**src/rtl/instr_fetch_unit_pkg.sv**
```systemverilog
// Shared definitions for the instruction fetch stage: width defaults and the
// fetch FSM state type.
package instr_fetch_unit_pkg;

  // Datapath widths shared with the rest of the core (`RegWidth / `InstrWidth).
  localparam int REG_WIDTH           = 16;
  localparam int INSTR_WIDTH_DEFAULT = 16;

  // IDLE: nothing outstanding; WAIT: response will be kept; DROP: response
  // belongs to a flushed stream and will be discarded.
  typedef enum logic [1:0] {
    IDLE = 2'd0,
    WAIT = 2'd1,
    DROP = 2'd2
  } fetch_state_e;

endpackage

```
**src/rtl/instr_fetch_unit_fetch_fifo.sv**
```systemverilog
// Prefetch buffer: synchronous FIFO with flush. The head is presented from
// registered storage and reads as zero while the buffer is empty.
module fetch_fifo #(
  parameter int DEPTH = 4,
  parameter int WIDTH = 32
) (
  input  logic                     clk_i,
  input  logic                     rst_i,
  input  logic                     flush_i,
  input  logic                     push_i,
  input  logic [WIDTH-1:0]         data_i,
  input  logic                     pop_i,
  output logic [WIDTH-1:0]         data_o,
  output logic                     valid_o,
  output logic [$clog2(DEPTH):0]   count_o
);

  localparam int PW = $clog2(DEPTH);
  localparam int CW = PW + 1;

  logic [WIDTH-1:0] mem_q [DEPTH];
  logic [PW-1:0]    rd_ptr_q, wr_ptr_q;
  logic [CW-1:0]    count_q;
  logic             full, empty, do_push, do_pop;

  assign full    = (count_q == CW'(DEPTH));
  assign empty   = (count_q == '0);
  assign do_push = push_i && !flush_i && !full;
  assign do_pop  = pop_i && !flush_i && !empty;

  // Pointers and occupancy; pointers wrap naturally because DEPTH is a power of two.
  always_ff @(posedge clk_i) begin
    // NOTE: sequential state uses non-blocking assignments so every register
    // samples the pre-edge value of every other register.
    if (rst_i || flush_i) begin
      rd_ptr_q <= '0;
      wr_ptr_q <= '0;
      count_q  <= '0;
    end else begin
      if (do_push) wr_ptr_q <= wr_ptr_q + PW'(1);
      if (do_pop)  rd_ptr_q <= rd_ptr_q + PW'(1);
      unique case ({do_push, do_pop})
        2'b10:   count_q <= count_q + CW'(1);
        2'b01:   count_q <= count_q - CW'(1);
        default: count_q <= count_q;
      endcase
    end
  end

  // Entry storage written on push.
  always_ff @(posedge clk_i) begin
    // NOTE: storage is deliberately not reset; the occupancy count alone
    // decides which entries are meaningful, so it can map to plain RAM.
    if (do_push) mem_q[wr_ptr_q] <= data_i;
  end

  assign valid_o = !empty;
  assign data_o  = empty ? '0 : mem_q[rd_ptr_q];
  assign count_o = count_q;

endmodule

```
**src/rtl/instr_fetch_unit.sv**
```systemverilog
// Fetch stage: word-addressed PC generation, single-outstanding memory
// request FSM, and a prefetch FIFO feeding decode.
module instr_fetch_unit
  import instr_fetch_unit_pkg::*;
#(
  parameter int                    ADDR_WIDTH  = REG_WIDTH,
  parameter int                    INSTR_WIDTH = INSTR_WIDTH_DEFAULT,
  parameter int                    FIFO_DEPTH  = 4,
  parameter logic [ADDR_WIDTH-1:0] RESET_PC    = '0
) (
  input  logic                   CLK,
  input  logic                   RST,
  input  logic                   halt,
  input  logic                   redirect_valid,
  input  logic [ADDR_WIDTH-1:0]  redirect_pc,
  output logic                   mem_req,
  output logic [ADDR_WIDTH-1:0]  mem_addr,
  input  logic                   mem_gnt,
  input  logic                   mem_rvalid,
  input  logic [INSTR_WIDTH-1:0] mem_rdata,
  output logic                   instr_valid,
  output logic [INSTR_WIDTH-1:0] instr,
  output logic [ADDR_WIDTH-1:0]  instr_pc,
  input  logic                   instr_ready
);

  localparam int              CW        = $clog2(FIFO_DEPTH) + 1;
  localparam int              EW        = ADDR_WIDTH + INSTR_WIDTH;
  localparam logic [CW:0]     DEPTH_LIM = (CW + 1)'(FIFO_DEPTH);

  fetch_state_e          state_q, state_d;
  logic [ADDR_WIDTH-1:0] fetch_pc_q, fetch_pc_d;
  logic [ADDR_WIDTH-1:0] out_pc_q, out_pc_d;
  logic [CW-1:0]         fifo_count;
  logic [CW:0]           committed;
  logic [EW-1:0]         fifo_head;
  logic                  grant, push, pop;

  // FSM state register.
  always_ff @(posedge CLK) begin
    if (RST) state_q <= IDLE;
    else     state_q <= state_d;
  end

  // FSM next state: track whether the single outstanding response is kept or dropped.
  always_comb begin
    // NOTE: every combinational output gets a default first so no path
    // through the block leaves it unassigned and infers a latch.
    state_d = state_q;
    unique case (state_q)
      IDLE: if (grant) state_d = WAIT;
      WAIT: begin
        if (redirect_valid)  state_d = mem_rvalid ? IDLE : DROP;
        else if (mem_rvalid) state_d = grant ? WAIT : IDLE;
      end
      DROP: if (mem_rvalid) state_d = IDLE;
      default: state_d = IDLE;
    endcase
  end

  // FSM outputs: issue only when a FIFO slot is reserved for every response in flight.
  always_comb begin
    committed = {1'b0, fifo_count} + {{CW{1'b0}}, (state_q == WAIT)};
    mem_req   = !RST && !halt && !redirect_valid &&
                (state_q == IDLE || (state_q == WAIT && mem_rvalid)) &&
                (committed < DEPTH_LIM);
    mem_addr  = fetch_pc_q;
    grant     = mem_req && mem_gnt;
    push      = (state_q == WAIT) && mem_rvalid && !redirect_valid;
    pop       = instr_valid && instr_ready;
  end

  // Next fetch PC and the PC of the request currently in flight.
  always_comb begin
    fetch_pc_d = fetch_pc_q;
    out_pc_d   = out_pc_q;
    if (redirect_valid) begin
      fetch_pc_d = redirect_pc;
    end else if (grant) begin
      fetch_pc_d = fetch_pc_q + ADDR_WIDTH'(1);
      out_pc_d   = fetch_pc_q;
    end
  end

  // PC registers.
  always_ff @(posedge CLK) begin
    if (RST) begin
      fetch_pc_q <= RESET_PC;
      out_pc_q   <= '0;
    end else begin
      fetch_pc_q <= fetch_pc_d;
      out_pc_q   <= out_pc_d;
    end
  end

  fetch_fifo #(
    .DEPTH (FIFO_DEPTH),
    .WIDTH (EW)
  ) u_fifo (
    .clk_i   (CLK),
    .rst_i   (RST),
    .flush_i (redirect_valid),
    .push_i  (push),
    .data_i  ({out_pc_q, mem_rdata}),
    .pop_i   (pop),
    .data_o  (fifo_head),
    .valid_o (instr_valid),
    .count_o (fifo_count)
  );

  assign {instr_pc, instr} = fifo_head;

  // Memory must only answer a request that is actually outstanding.
  a_no_rvalid_in_idle: assert property (@(posedge CLK) disable iff (RST)
    !(state_q == IDLE && mem_rvalid));

endmodule

```
**config.mk**
```make
export PLATFORM = asap7
export DESIGN_NAME = instr_fetch_unit
export DESIGN_NICKNAME = d
export VERILOG_FILES = /design/src/rtl/instr_fetch_unit_pkg.sv /design/src/rtl/instr_fetch_unit_fetch_fifo.sv /design/src/rtl/instr_fetch_unit.sv
export SDC_FILE = /design/constraint.sdc
export NUM_CORES = 1
export LEC_CHECK = 0
export ABC_AREA = 0
export BUFFER_PORTS_ARGS = -buffer_cell BUFx3_ASAP7_75t_R
export CAP_MARGIN = 20
export CORE_MARGIN = 1
export CORE_UTILIZATION = 45
export CORNER = WC
export CTS_BUF_LIST = BUFx4_ASAP7_75t_R
export CTS_CLUSTER_SIZE = 14
export DETAILED_ROUTE_END_ITERATION = 7
export GPL_ROUTABILITY_DRIVEN = 0
export PLACE_DENSITY = 0.65
export SYNTH_ARGS = -nofsm -noshare
export SYNTH_HDL_FRONTEND = slang
export SYNTH_SLANG_ARGS = --single-unit
```
**constraint.sdc**
```tcl
# times in ps, capacitances in fF
create_clock -name CLK -period 620 [get_ports CLK]
set_input_delay 124 -clock CLK [delete_from_list [all_inputs] [get_ports CLK]]
set_output_delay 124 -clock CLK [all_outputs]
set_load 0.5 [all_outputs]
```
# Word level (Yosys, flattened, before mapping)
# Memories as Yosys holds them, arrays and structs flattened. A register that Yosys moved wholly into a read port is not among the register bits.
# Cells that the tools add are included.
# word_totals
out_inout_bits	50
inputBits	39
ff_bits	41
ramBits	128
memories	1
word_cells	63
# classes
muxes	15
n_addsub	6
magnitude_cmp	1
n_bitwise	1
n_eq_ne	8
n_reduce_logical	25
# memory_table
name	words	word_bits	read_ports	rd_clocked_by_memory_dff	wr	line_no	rtl
u_fifo.mem_q	4	32	1	1	1	instr_fetch_unit_fetch_fifo.sv:21	logic [WIDTH-1:0] mem_q [DEPTH];
# op_table
operator	n
$mux W16	2
$mux W32	1
$add A16 B1 Y16 const B	1
$mux W2	7
$logic_and A1 B1 Y1	12
$pmux W2 S3	1
$pmux W3 S2	1
$logic_not A1 Y1	5
$add A2 B1 Y2 const B	2
$add A3 B1 Y4	1
$eq A2 B1 Y1 const B	2
$eq A2 B2 Y1 const B	2
$lt A4 B3 Y1 const B	1
$ne A2 B2 Y1 const B	2
$reduce_bool A2 Y1	2
$add A3 B1 Y3 const B	1
$eq A3 B3 Y1 const B	1
$logic_not A3 Y1	1
$mux W1	3
$ne A3 B3 Y1 const B	1
$reduce_and A3 Y1	1
$sub A3 B1 Y3 const B	1
$logic_not A2 Y1	1
$logic_or A1 B1 Y1	2
2 further kinds	2

# Longest topological paths before layout
# Gate-level depths: netlist of run 1.
# depth
depth_word	10
depth_mapped	8
depth_no_buf	5

# Cells and area by module
# A second synthesis of run 1 with hierarchy kept.
# hier_totals
hier_cells	982
area_unflattened_um2	128.042
# modules_own_cells
module	area_per_inst_um2	n_inst	seq_area_each_um2	cells_each
fetch_fifo	98.882	1	39.949	734
instr_fetch_unit	29.160	1	9.914	248

# Least setup slack after synthesis of run 1
# Ideal clock, no wire load.
# synth_timing
path_type	in2reg
start	input port redirect_valid
end	memory u_fifo.mem_q[2][21]
path_slack_ps	158.9
t_arrival_ps	432.8
path_stages	7
required_time_ps	591.8
path_buffers	3
setup_ps	28.2
cell_sequence	BUFx3 -> INVx1 -> AND4x1 -> AND4x1 -> BUFx3 -> BUFx3 -> OA21x2
# synth_via
elab_chain_len	6
# synth_lines
item	line_no	rtl
start, declared	instr_fetch_unit.sv:14	input logic redirect_valid,
$logic_not A1 Y1 (*)	instr_fetch_unit_fetch_fifo.sv:28, instr_fetch_unit.sv:69	
$logic_and A1 B1 Y1	instr_fetch_unit.sv:69	push = (state_q == WAIT) && mem_rvalid && !redirect_valid;
$logic_and A1 B1 Y1 (*) (2 in series)	instr_fetch_unit_fetch_fifo.sv:28	assign do_push = push_i && !flush_i && !full;
$mux W1 (*)	instr_fetch_unit_fetch_fifo.sv:54	if (do_push) mem_q[wr_ptr_q] <= data_i;
$mux W1 (not written as such) (*)	instr_fetch_unit_fetch_fifo.sv:54	
end, declared	instr_fetch_unit_fetch_fifo.sv:21	
# Every way passes the cells marked *; elsewhere a longest branch is shown, timed or not.

==> results of run 1 <==
placed cells by master (no fill, tap or decap), types with 4 or more instances in the layout:
cell | Yosys | routed
CKINVDCx5p33 | 0 | 5
BUFx3 | 13 | 92
OAI21x1 | 6 | 6
BUFx2 | 61 | 7
AOI21x1 | 28 | 28
AND4x1 | 7 | 7
AND3x1 | 11 | 11
AO21x1 | 80 | 80
BUFx5 | 0 | 4
OR4x1 | 9 | 9
XNOR2x2 | 6 | 6
NOR2x1 | 52 | 52
BUFx4 | 0 | 17
OR3x1 | 10 | 10
AO32x1 | 4 | 4
DFFHQNx1 | 171 | 170
NAND2x1 | 119 | 119
INVx1 | 101 | 101
OR2x2 | 8 | 8
AND2x2 | 65 | 65
OA21x2 | 82 | 82
AO22x1 | 10 | 10
OA211x2 | 80 | 80
final cells by class:
type | count | area share, %
multi-input combinational | 591 | 44.8
inverter | 101 | 3.40
sequential | 171 | 38.4
clock buffer | 17 | 1.33
clock inverter | 15 | 2.16
tap | 118 | 2.65
timing repair buffer | 106 | 7.30
critical path, stage by stage, from the launching register on:
cell	delay [ps]
DFFHQNx3	120
BUFx10	75
OA211x2	74
OA21x2	39
BUFx3	26
state kept, by name (all words and copies together) (netlist names), named ones only:
| signal | count |
|---|---|
| u_fifo.mem_q | 128 |
| mem_addr | 16 |
| out_pc_q | 16 |
| u_fifo.count_o | 3 |
| state_q | 2 |
| u_fifo.rd_ptr_q | 2 |
| u_fifo.wr_ptr_q | 2 |
metrics by stage:
stage	std cells	area, sq um	worst slack (ps)	hold slack (ps)
after floorplan	942	119	159	79.0
final	1119	130	26.8	33.2
after detailed placement	1087	125	96.5	81.5
after global placement	1087	125	100	80.9
after CTS	1119	130	7.24	28.8
after global routing	1119	130	3.61	24.6
routing by layer:
metal	GRT usage (%)	part of all wire, %	vias to the layer above
M7	0	0	-
M6	0	0	0
M5	1.95	2.3	0
M4	2.37	6.5	61
M3	14.6	45	303
M2	20.2	46	4253
M1	-	-	3230
timing repair:
item                       CTS  global route
setup endpoints to repair    2            31
setup buffers                0             0
resized for setup            1             4
power breakdown:
| group | leakage, nW | total (mW) | switching, mW | internal [mW] |
|---|---|---|---|---|
| registers | 486 | 0.291 | 0.0135 | 0.277 |
| logic | 1250 | 0.0587 | 0.0195 | 0.0380 |
| clock network | 55.6 | 0.156 | 0.104 | 0.0521 |
| total | 1790 | 0.506 | 0.137 | 0.367 |
synth_stat cells (all sizes together):
library cell	count
AND3	11
OA21	82
AOI21	28
OR2	8
AND4	7
AND5	2
NAND3	1
AO221	1
OR5	2
OAI21	6
XNOR2	6
AO22	10
OA33	3
AOI211	2
AO32	4
INV	101
AND2	65
OR3	10
OR4	9
DFFHQN	171
OA211	80
NOR2	52
NAND2	119
XOR2	1
AO21	80
AO33	2
BUF	79
cell families (layout without fill, tap and decap cells):
logic type             after synthesis  in the layout  synth area share (%)
XOR/XNOR                             7              7                 0.946
flip-flops                         171            171                  42.0
AND/OR/NAND/NOR                    286            286                  21.4
buffers and inverters              180            239                  8.94
AO/OA/AOI/OAI                      298            298                  26.7
final timing paths:
kind | start | endpoint | slack [ps]
setup / recovery | register | instr_pc[5] | 27
hold / removal | redirect_pc[5] | mem_addr[5] | 33
setup reg to reg | state_q[1] | u_fifo.mem_q[1][28] | 127
hold reg to reg | u_fifo.mem_q[0][17] | u_fifo.mem_q[0][17] | 80
==> results.md, run 1 <==
* CTS Sinks at between 150 and 200
* CP max FO at 86
* Multi-input logic area at between 50 and 60 sq um
* Max_slew headroom at around a third
* Drt via density at around 7
* M4 wire len at around 140 um
* CTS tree: done
* Crit end category: output port
* Syn_nets at 981
* Die Ht at ~18 um
* Share of layout cells above drive strength 1 at 38.6%
* Dominant cells by area after synthesis: DFFHQNx1 42%, NAND2x1 8.8%, OA211x2 7.9%, OA21x2 7.0%, AO21x1 5.9%
* Final Hold Fails at 0
* Die Area at between 300 and 400 sq um
* CTS Buf Count at 17
* CTS Hold Bufs at 0
* Worst Path Arrival at 469 ps
* Final Cycle Share at a little over nine tenths
* Outcome: complete, no violations
* Worst skew pair latency at 115 ps
* Clock buffer depth at 2
* Synth top area share at 42.0%
* Area grow syn2layout at 9.53%
* Total power at around 510 uW
* Worst IR Drop VDD at 1.75 mV
* Register area at ~50 sq um
* Static leakage at 1790 nW
* Min cycle time layout at about 590 ps
* Seq cells post-synth at between 150 and 200
* Nets@finish at between 1000 and 1500
* Total I/O pin count at 89
* DRT M2 WL at slightly above 1000 um
* Req. time, crit path at between 400 and 500 ps
* Pwr/cell area at a little under 4000 nW/um^2
* Root Driver: BUFx4
* N_diodes at 0
* DPL Wire Length at approximately 1400 um
* DRC violations left at 0
* Hold Path Stages at 3
* Layout Skew at 10.6 ps
* Grt total ovfl at 0
* Synthesized area at between 100 and 150 sq um
* Final TNS setup at 0 ps
* Mapped Cells at 942
* Vias in the first global route at about 7200
* RSZ-0062 raised after global routing: no
* First-pass iteration count of the detailed router at 4
* Core area at roughly 260 sq um
* Synth area leader: DFFHQNx1
* DRT iter0 DRCs at approximately 220
* First-pass GRT wire length at approximately 3500 um
* Crit start category: register
* # fillers at about 1400
* Layout Utilization at around half
* Max-Cap Viols at 0
* Rows at 59
* Sequential share of the synthesized area at roughly 42%
* Avg Inst Size Synth at roughly 0.13 sq um
* Crit Path Category: reg -> out
* Initial Utilization at about 46%
* Worst reg2reg path depth at 5
* Port bufs at around 90
* Post-route ant nets at 0
* Setup-failing EPs final at 0
* Hold crit path type: in -> reg
* Synth cell types at 30
* WL/cell at around 2.0 um
* Final WL at between 2000 and 2500 um
* Htree depth at 4
* Synth Warn # at 1
* GRT Total Usage at under 10%
* Routed wl M3 at around 980 um
* Maximum clock rate at ~1.7 GHz
* Via Count at about 8000
* Slew @ Worst Pin at 212 ps
* Die X at 18.2 um
* Max-slew violations at 0
* Clk slew on worst S/H paths at between 40 and 50 ps
* Largest net degree at the start of global routing at between 80 and 90
No activity file was read; power rests on OpenSTA's default activity.
==> run 2: changes to the inputs <==
Settings changed: PLACE_DENSITY 0.65 to default, PLACE_DENSITY_LB_ADDON from default to 0.1.
==> results.md, run 2 (synthesis gave the netlist of run 1 again) <==
* Outcome: complete, no violations
* Htree depth at 4
* Setup-failing EPs final at 0
* Cells after DPL at between 1000 and 1500
* CP max stage delay at roughly 140 ps
* Area grow syn2layout at 9.48%
* Die Area at about 330 sq um
* Initial Utilization at approximately 46%
* CP max stage cell: DFFHQNx3
* Clk slew on worst S/H paths at between 40 and 50 ps
* Crit Path Category: reg -> out
* Req. time, crit path at 496 ps
* Commonest non-fill, non-tap cell in the layout: DFFHQNx1
* Worst Path Arrival at about 480 ps
* Worst IR Drop VDD at 1.23 mV
* GRT Total Usage at around 8.1%
* Max-slew violations at 0
* Drt via density at around 7.0
* Via Count at just under 8000
* Top reg by flops: u_fifo.mem_q
* # fillers at about 1500
* Root Driver: BUFx4
* CP max FO at 33
* M4 wire len at ~120 um
* Vias in the first global route at between 7000 and 8000
* Number of flip-flops in the largest register at 128
* N_diodes at 0
* Min cycle time layout at 601 ps
* DPL Wire Length at around 1500 um
* Layout Utilization at 50.4%
* Final Hold Fails at 0
* Layout Skew at around 9.4 ps
* Total power at around 500 uW
* DRT M2 WL at ~1100 um
* Max_slew headroom at 38.8%
* Core area at between 200 and 300 sq um
* Clock buffer depth at 2
* Crit start category: register
* Die X at 18.2 um
* Hold crit path type: in -> reg
* Crit-path cells: BUFx4f, OA211x2, OA21x2, BUFx3
* Share of layout cells above drive strength 1 at 39.0%
* Register area at ~50 sq um
* CTS tree: done
* WL/cell at 1.99 um
* Design area at 130 sq um
* DRT iter0 DRCs at 180
* Grt total ovfl at 0
* Final Cycle Share at just under 100%
* Multi-input logic area at between 50 and 60 sq um
* Final WL at roughly 2200 um
* Maximum clock rate at ~1.7 GHz
* Crit end category: output port
* Nets@finish at between 1000 and 1500
* CTS Sinks at 171
* Largest net degree at the start of global routing at just under 50
* DRC violations left at 0
* Static leakage at between 1500 and 2000 nW
* Post-DP Area at between 100 and 150 sq um
* First-pass GRT wire length at approximately 3600 um
* Rows at 59
* RSZ-0062 raised after global routing: no
* Port bufs at about 90
* Worst skew pair latency at roughly 110 ps
* Finished Layout Cells at between 1000 and 1500
* Die Ht at approximately 18 um
* Post-route ant nets at 0
* CTS Buf Count at 17
* CTS Hold Bufs at 0
* Pwr/cell area at 3870 nW/um^2
* Max-Cap Viols at 0
* First-pass iteration count of the detailed router at 3
* Routed wl M3 at about 1000 um
* Slew @ Worst Pin at ~200 ps
* Commonest cells after routing, fill and taps aside: 170 x DFFHQNx1, 119 x NAND2x1, 101 x INVx1, 91 x BUFx3, 82 x OA21x2
* Final TNS setup at 0 ps
* Total I/O pin count at between 80 and 90
## run 2: changes by cell type in the layout (fill, tap and decap cells not counted), sizes merged
cell	previous run	this run
INV	110	112
CKINVDC	6	3
BUF	123	132
## run 2: layer usage
layer	vias to the layer above	part of all wire, %	global-route usage [%]
M1	3246	-	-
M6	0	0	0
M3	271	45	14.9
M5	0	2.2	1.78
M2	4303	47	20.5
M7	-	0	0
M4	62	5.4	2.34
## run 2: timing repair
item / 4_1_cts / 5_1_grt
setup buffers: 0 / 3
gates resized for setup: 2 / 5
pin swaps: 0 / 0
setup endpoints to repair: 9 / 28
## run 2: worst max-delay path: cells and delay by family (launching register included)
kind                   cells  cell delay (ps)
DFF                        1              138
buffers and inverters      2               96
AOI/OAI and AO/OA          2              110
## run 2: power breakdown
group / switching, mW / leakage (nW) / total [mW] / internal [mW]
registers: 0.0133 / 486 / 0.291 / 0.277
logic: 0.0203 / 1270 / 0.0597 / 0.0381
clock network: 0.0997 / 53.4 / 0.152 / 0.0522
## run 2: worst paths after layout
path	end	from	slack, ps	cells past startpoint
setup reg to reg	u_fifo.mem_q[0][17]	state_q[1]	139	5
hold reg to reg	u_fifo.mem_q[1][16]	u_fifo.mem_q[1][16]	81	1
hold / removal	mem_addr[5]	redirect_pc[5]	33	3
setup / recovery	instr_pc[7]	register	19	4
## run 2: final cells by class
cell class,count,share of cell area [%]
Clock inverter,14,1.56
Clock buffer,18,1.41
Inverter,101,3.40
Sequential cell,171,38.4
Multi-Input combinational cell,591,44.8
Timing Repair Buffer,114,7.79
Tap cell,118,2.65
## run 2: through the flow
stage	setup WS, ps	hold slack (ps)
finish	19.2	33.3
global route	0.865	25.4
detailed placement	105	81.5
global placement	107	80.9
CTS	1.75	29.9
floorplan	159	79.0
==> run 3: changes to the inputs <==
--- a/constraint.sdc
+++ b/constraint.sdc
@@ -4,2 +4,2 @@
 set_output_delay 124 -clock CLK [all_outputs]
-set_load 0.5 [all_outputs]
+set_load 2 [all_outputs]
==> results.md, run 3 (synthesis gave the netlist of run 1 again) <==
* Worst IR Drop VDD at 1.30 mV
* Vias in the first global route at approximately 7000
* Pwr/cell area at 3830 nW/um^2
* RSZ-0062 raised after global routing: no
* Post-route ant nets at 0
* Gr busiest metal: M2
* Final TNS setup at 0 ps
* Maximum clock rate at between 1.5 and 2 GHz
* Top reg by flops: u_fifo.mem_q
* CP max stage cell: DFFHQNx3
* Htree depth at 4
* Total I/O pin count at 89
* Hold crit path type: in -> reg
* Initial Utilization at 46.0%
* Core area at 258 sq um
* Setup-failing EPs final at 0
* Final WL at roughly 2200 um
* GR Util M4 at between 2 and 2.5%
* Share of layout cells above drive strength 1 at 39.4%
* CTS Buf Count at 17
* Crit-path cells: BUFx6f, OA211x2, OA21x2, BUFx3
* Min cycle time layout at approximately 600 ps
* Routing usage on M3 at ~15%
* Grt total ovfl at 0
* N_diodes at 0
* CP max FO at 32
* Max-slew violations at 0
* First-pass iteration count of the detailed router at 4
* Root Driver: BUFx4
* Crit end category: output port
* Crit start category: register
* Layout Skew at roughly 8.6 ps
* CTS resizes at 0
* Req. time, crit path at roughly 500 ps
* Outcome: complete, no violations
* Final Hold Fails at 0
* First-pass GRT wire length at approximately 3500 um
* Port bufs at between 80 and 90
* WL/cell at a little under 2 um
* Post-DP Area at ~130 sq um
* Worst Path Arrival at roughly 470 ps
* M2 Use GR at 20.9%
* DRC violations left at 0
* Largest net degree at the start of global routing at 45
* DRT iter0 DRCs at around 190
* Max-Cap Viols at 0
* Die Area at 333 sq um
* Design area at around 130 sq um
* DPL Wire Length at about 1500 um
* Static leakage at about 1800 nW
* Final Cycle Share at slightly below 100%
* Number of flip-flops in the largest register at 128
* Crit Path Category: reg -> out
* Clock buffer depth at 2
* Commonest cells after routing, fill and taps aside: 170 x DFFHQNx1, 119 x NAND2x1, 101 x INVx1, 92 x BUFx3, 82 x OA21x2
* Die X at ~18 um
* Via Count at 7859
* GRT Total Usage at under 10%
* Max_slew headroom at ~37%
* CTS Sinks at ~170
* Total power at 500 uW
* Rows at 59
* Drt via density at roughly 7
* Die Ht at about 18 um
* Clk slew on worst S/H paths at roughly 48 ps
* Nets@finish at between 1000 and 1500
* Worst skew pair latency at around 110 ps
* Commonest non-fill, non-tap cell in the layout: DFFHQNx1
* Area grow syn2layout at 10.0%
* CP max stage delay at approximately 150 ps
* CTS tree: done
* Slew @ Worst Pin at slightly above 200 ps
run 3: cell types whose count changed in the layout (fill, tap and decap cells not counted), sizes merged:
| cell | previous run | this run |
|---|---|---|
| BUF | 132 | 137 |
| CKINVDC | 3 | 4 |
run 3: timing repair:
item | CTS | global route
setup buffers | 2 | 3
cloned | 0 | 0
setup endpoints to repair | 28 | 8
hold buffers | 0 | 0
run 3: final timing paths:
path	startpoint	to	slack [ps]	depth (start not counted)
setup / recovery	register	instr_pc[6]	22	4
hold / removal	redirect_pc[5]	mem_addr[5]	33	3
setup reg to reg	state_q[1]	u_fifo.mem_q[0][21]	139	5
hold reg to reg	u_fifo.mem_q[0][18]	u_fifo.mem_q[0][18]	80	1
run 3: through the flow:
stage	instances	hold slack [ps]	worst slack [ps]	util, %
after CTS	1130	28.9	15.2	50.5
final	1133	32.9	21.8	50.6
after global routing	1133	23.4	1.81	50.6
after detailed placement	1096	81.6	110	48.9
after floorplan	942	79.0	159	-
after global placement	1096	81.1	111	48.9
run 3: routing by layer:
layer	wire (um)	vias to the layer above	part of all wire (%)
M1	-	3258	-
M2	1040	4228	46
M3	998	308	45
M7	0	-	0
M6	0	0	0
M4	154	65	6.9
M5	49	0	2.2
run 3: final cells by class:
type,count,area [sq um]
Clock buffer,17,1.74
Clock inverter,15,2.25
Fill cell,1433,127
Inverter,101,4.42
Multi-Input combinational cell,591,58.2
Sequential cell,171,49.9
Tap cell,118,3.44
Timing Repair Buffer,120,10.7
run 3: critical path, delay by kind of cell (launching register included):
kind,cells,cell delay [ps]
flops,1,148
compound gates,2,103
buf+inv,2,91
run 3: report_power, final:
| group | switching, mW | internal [mW] |
|---|---|---|
| clock | 0.0990 | 0.0497 |
| combinational | 0.0215 | 0.0383 |
| sequential | 0.0133 | 0.277 |
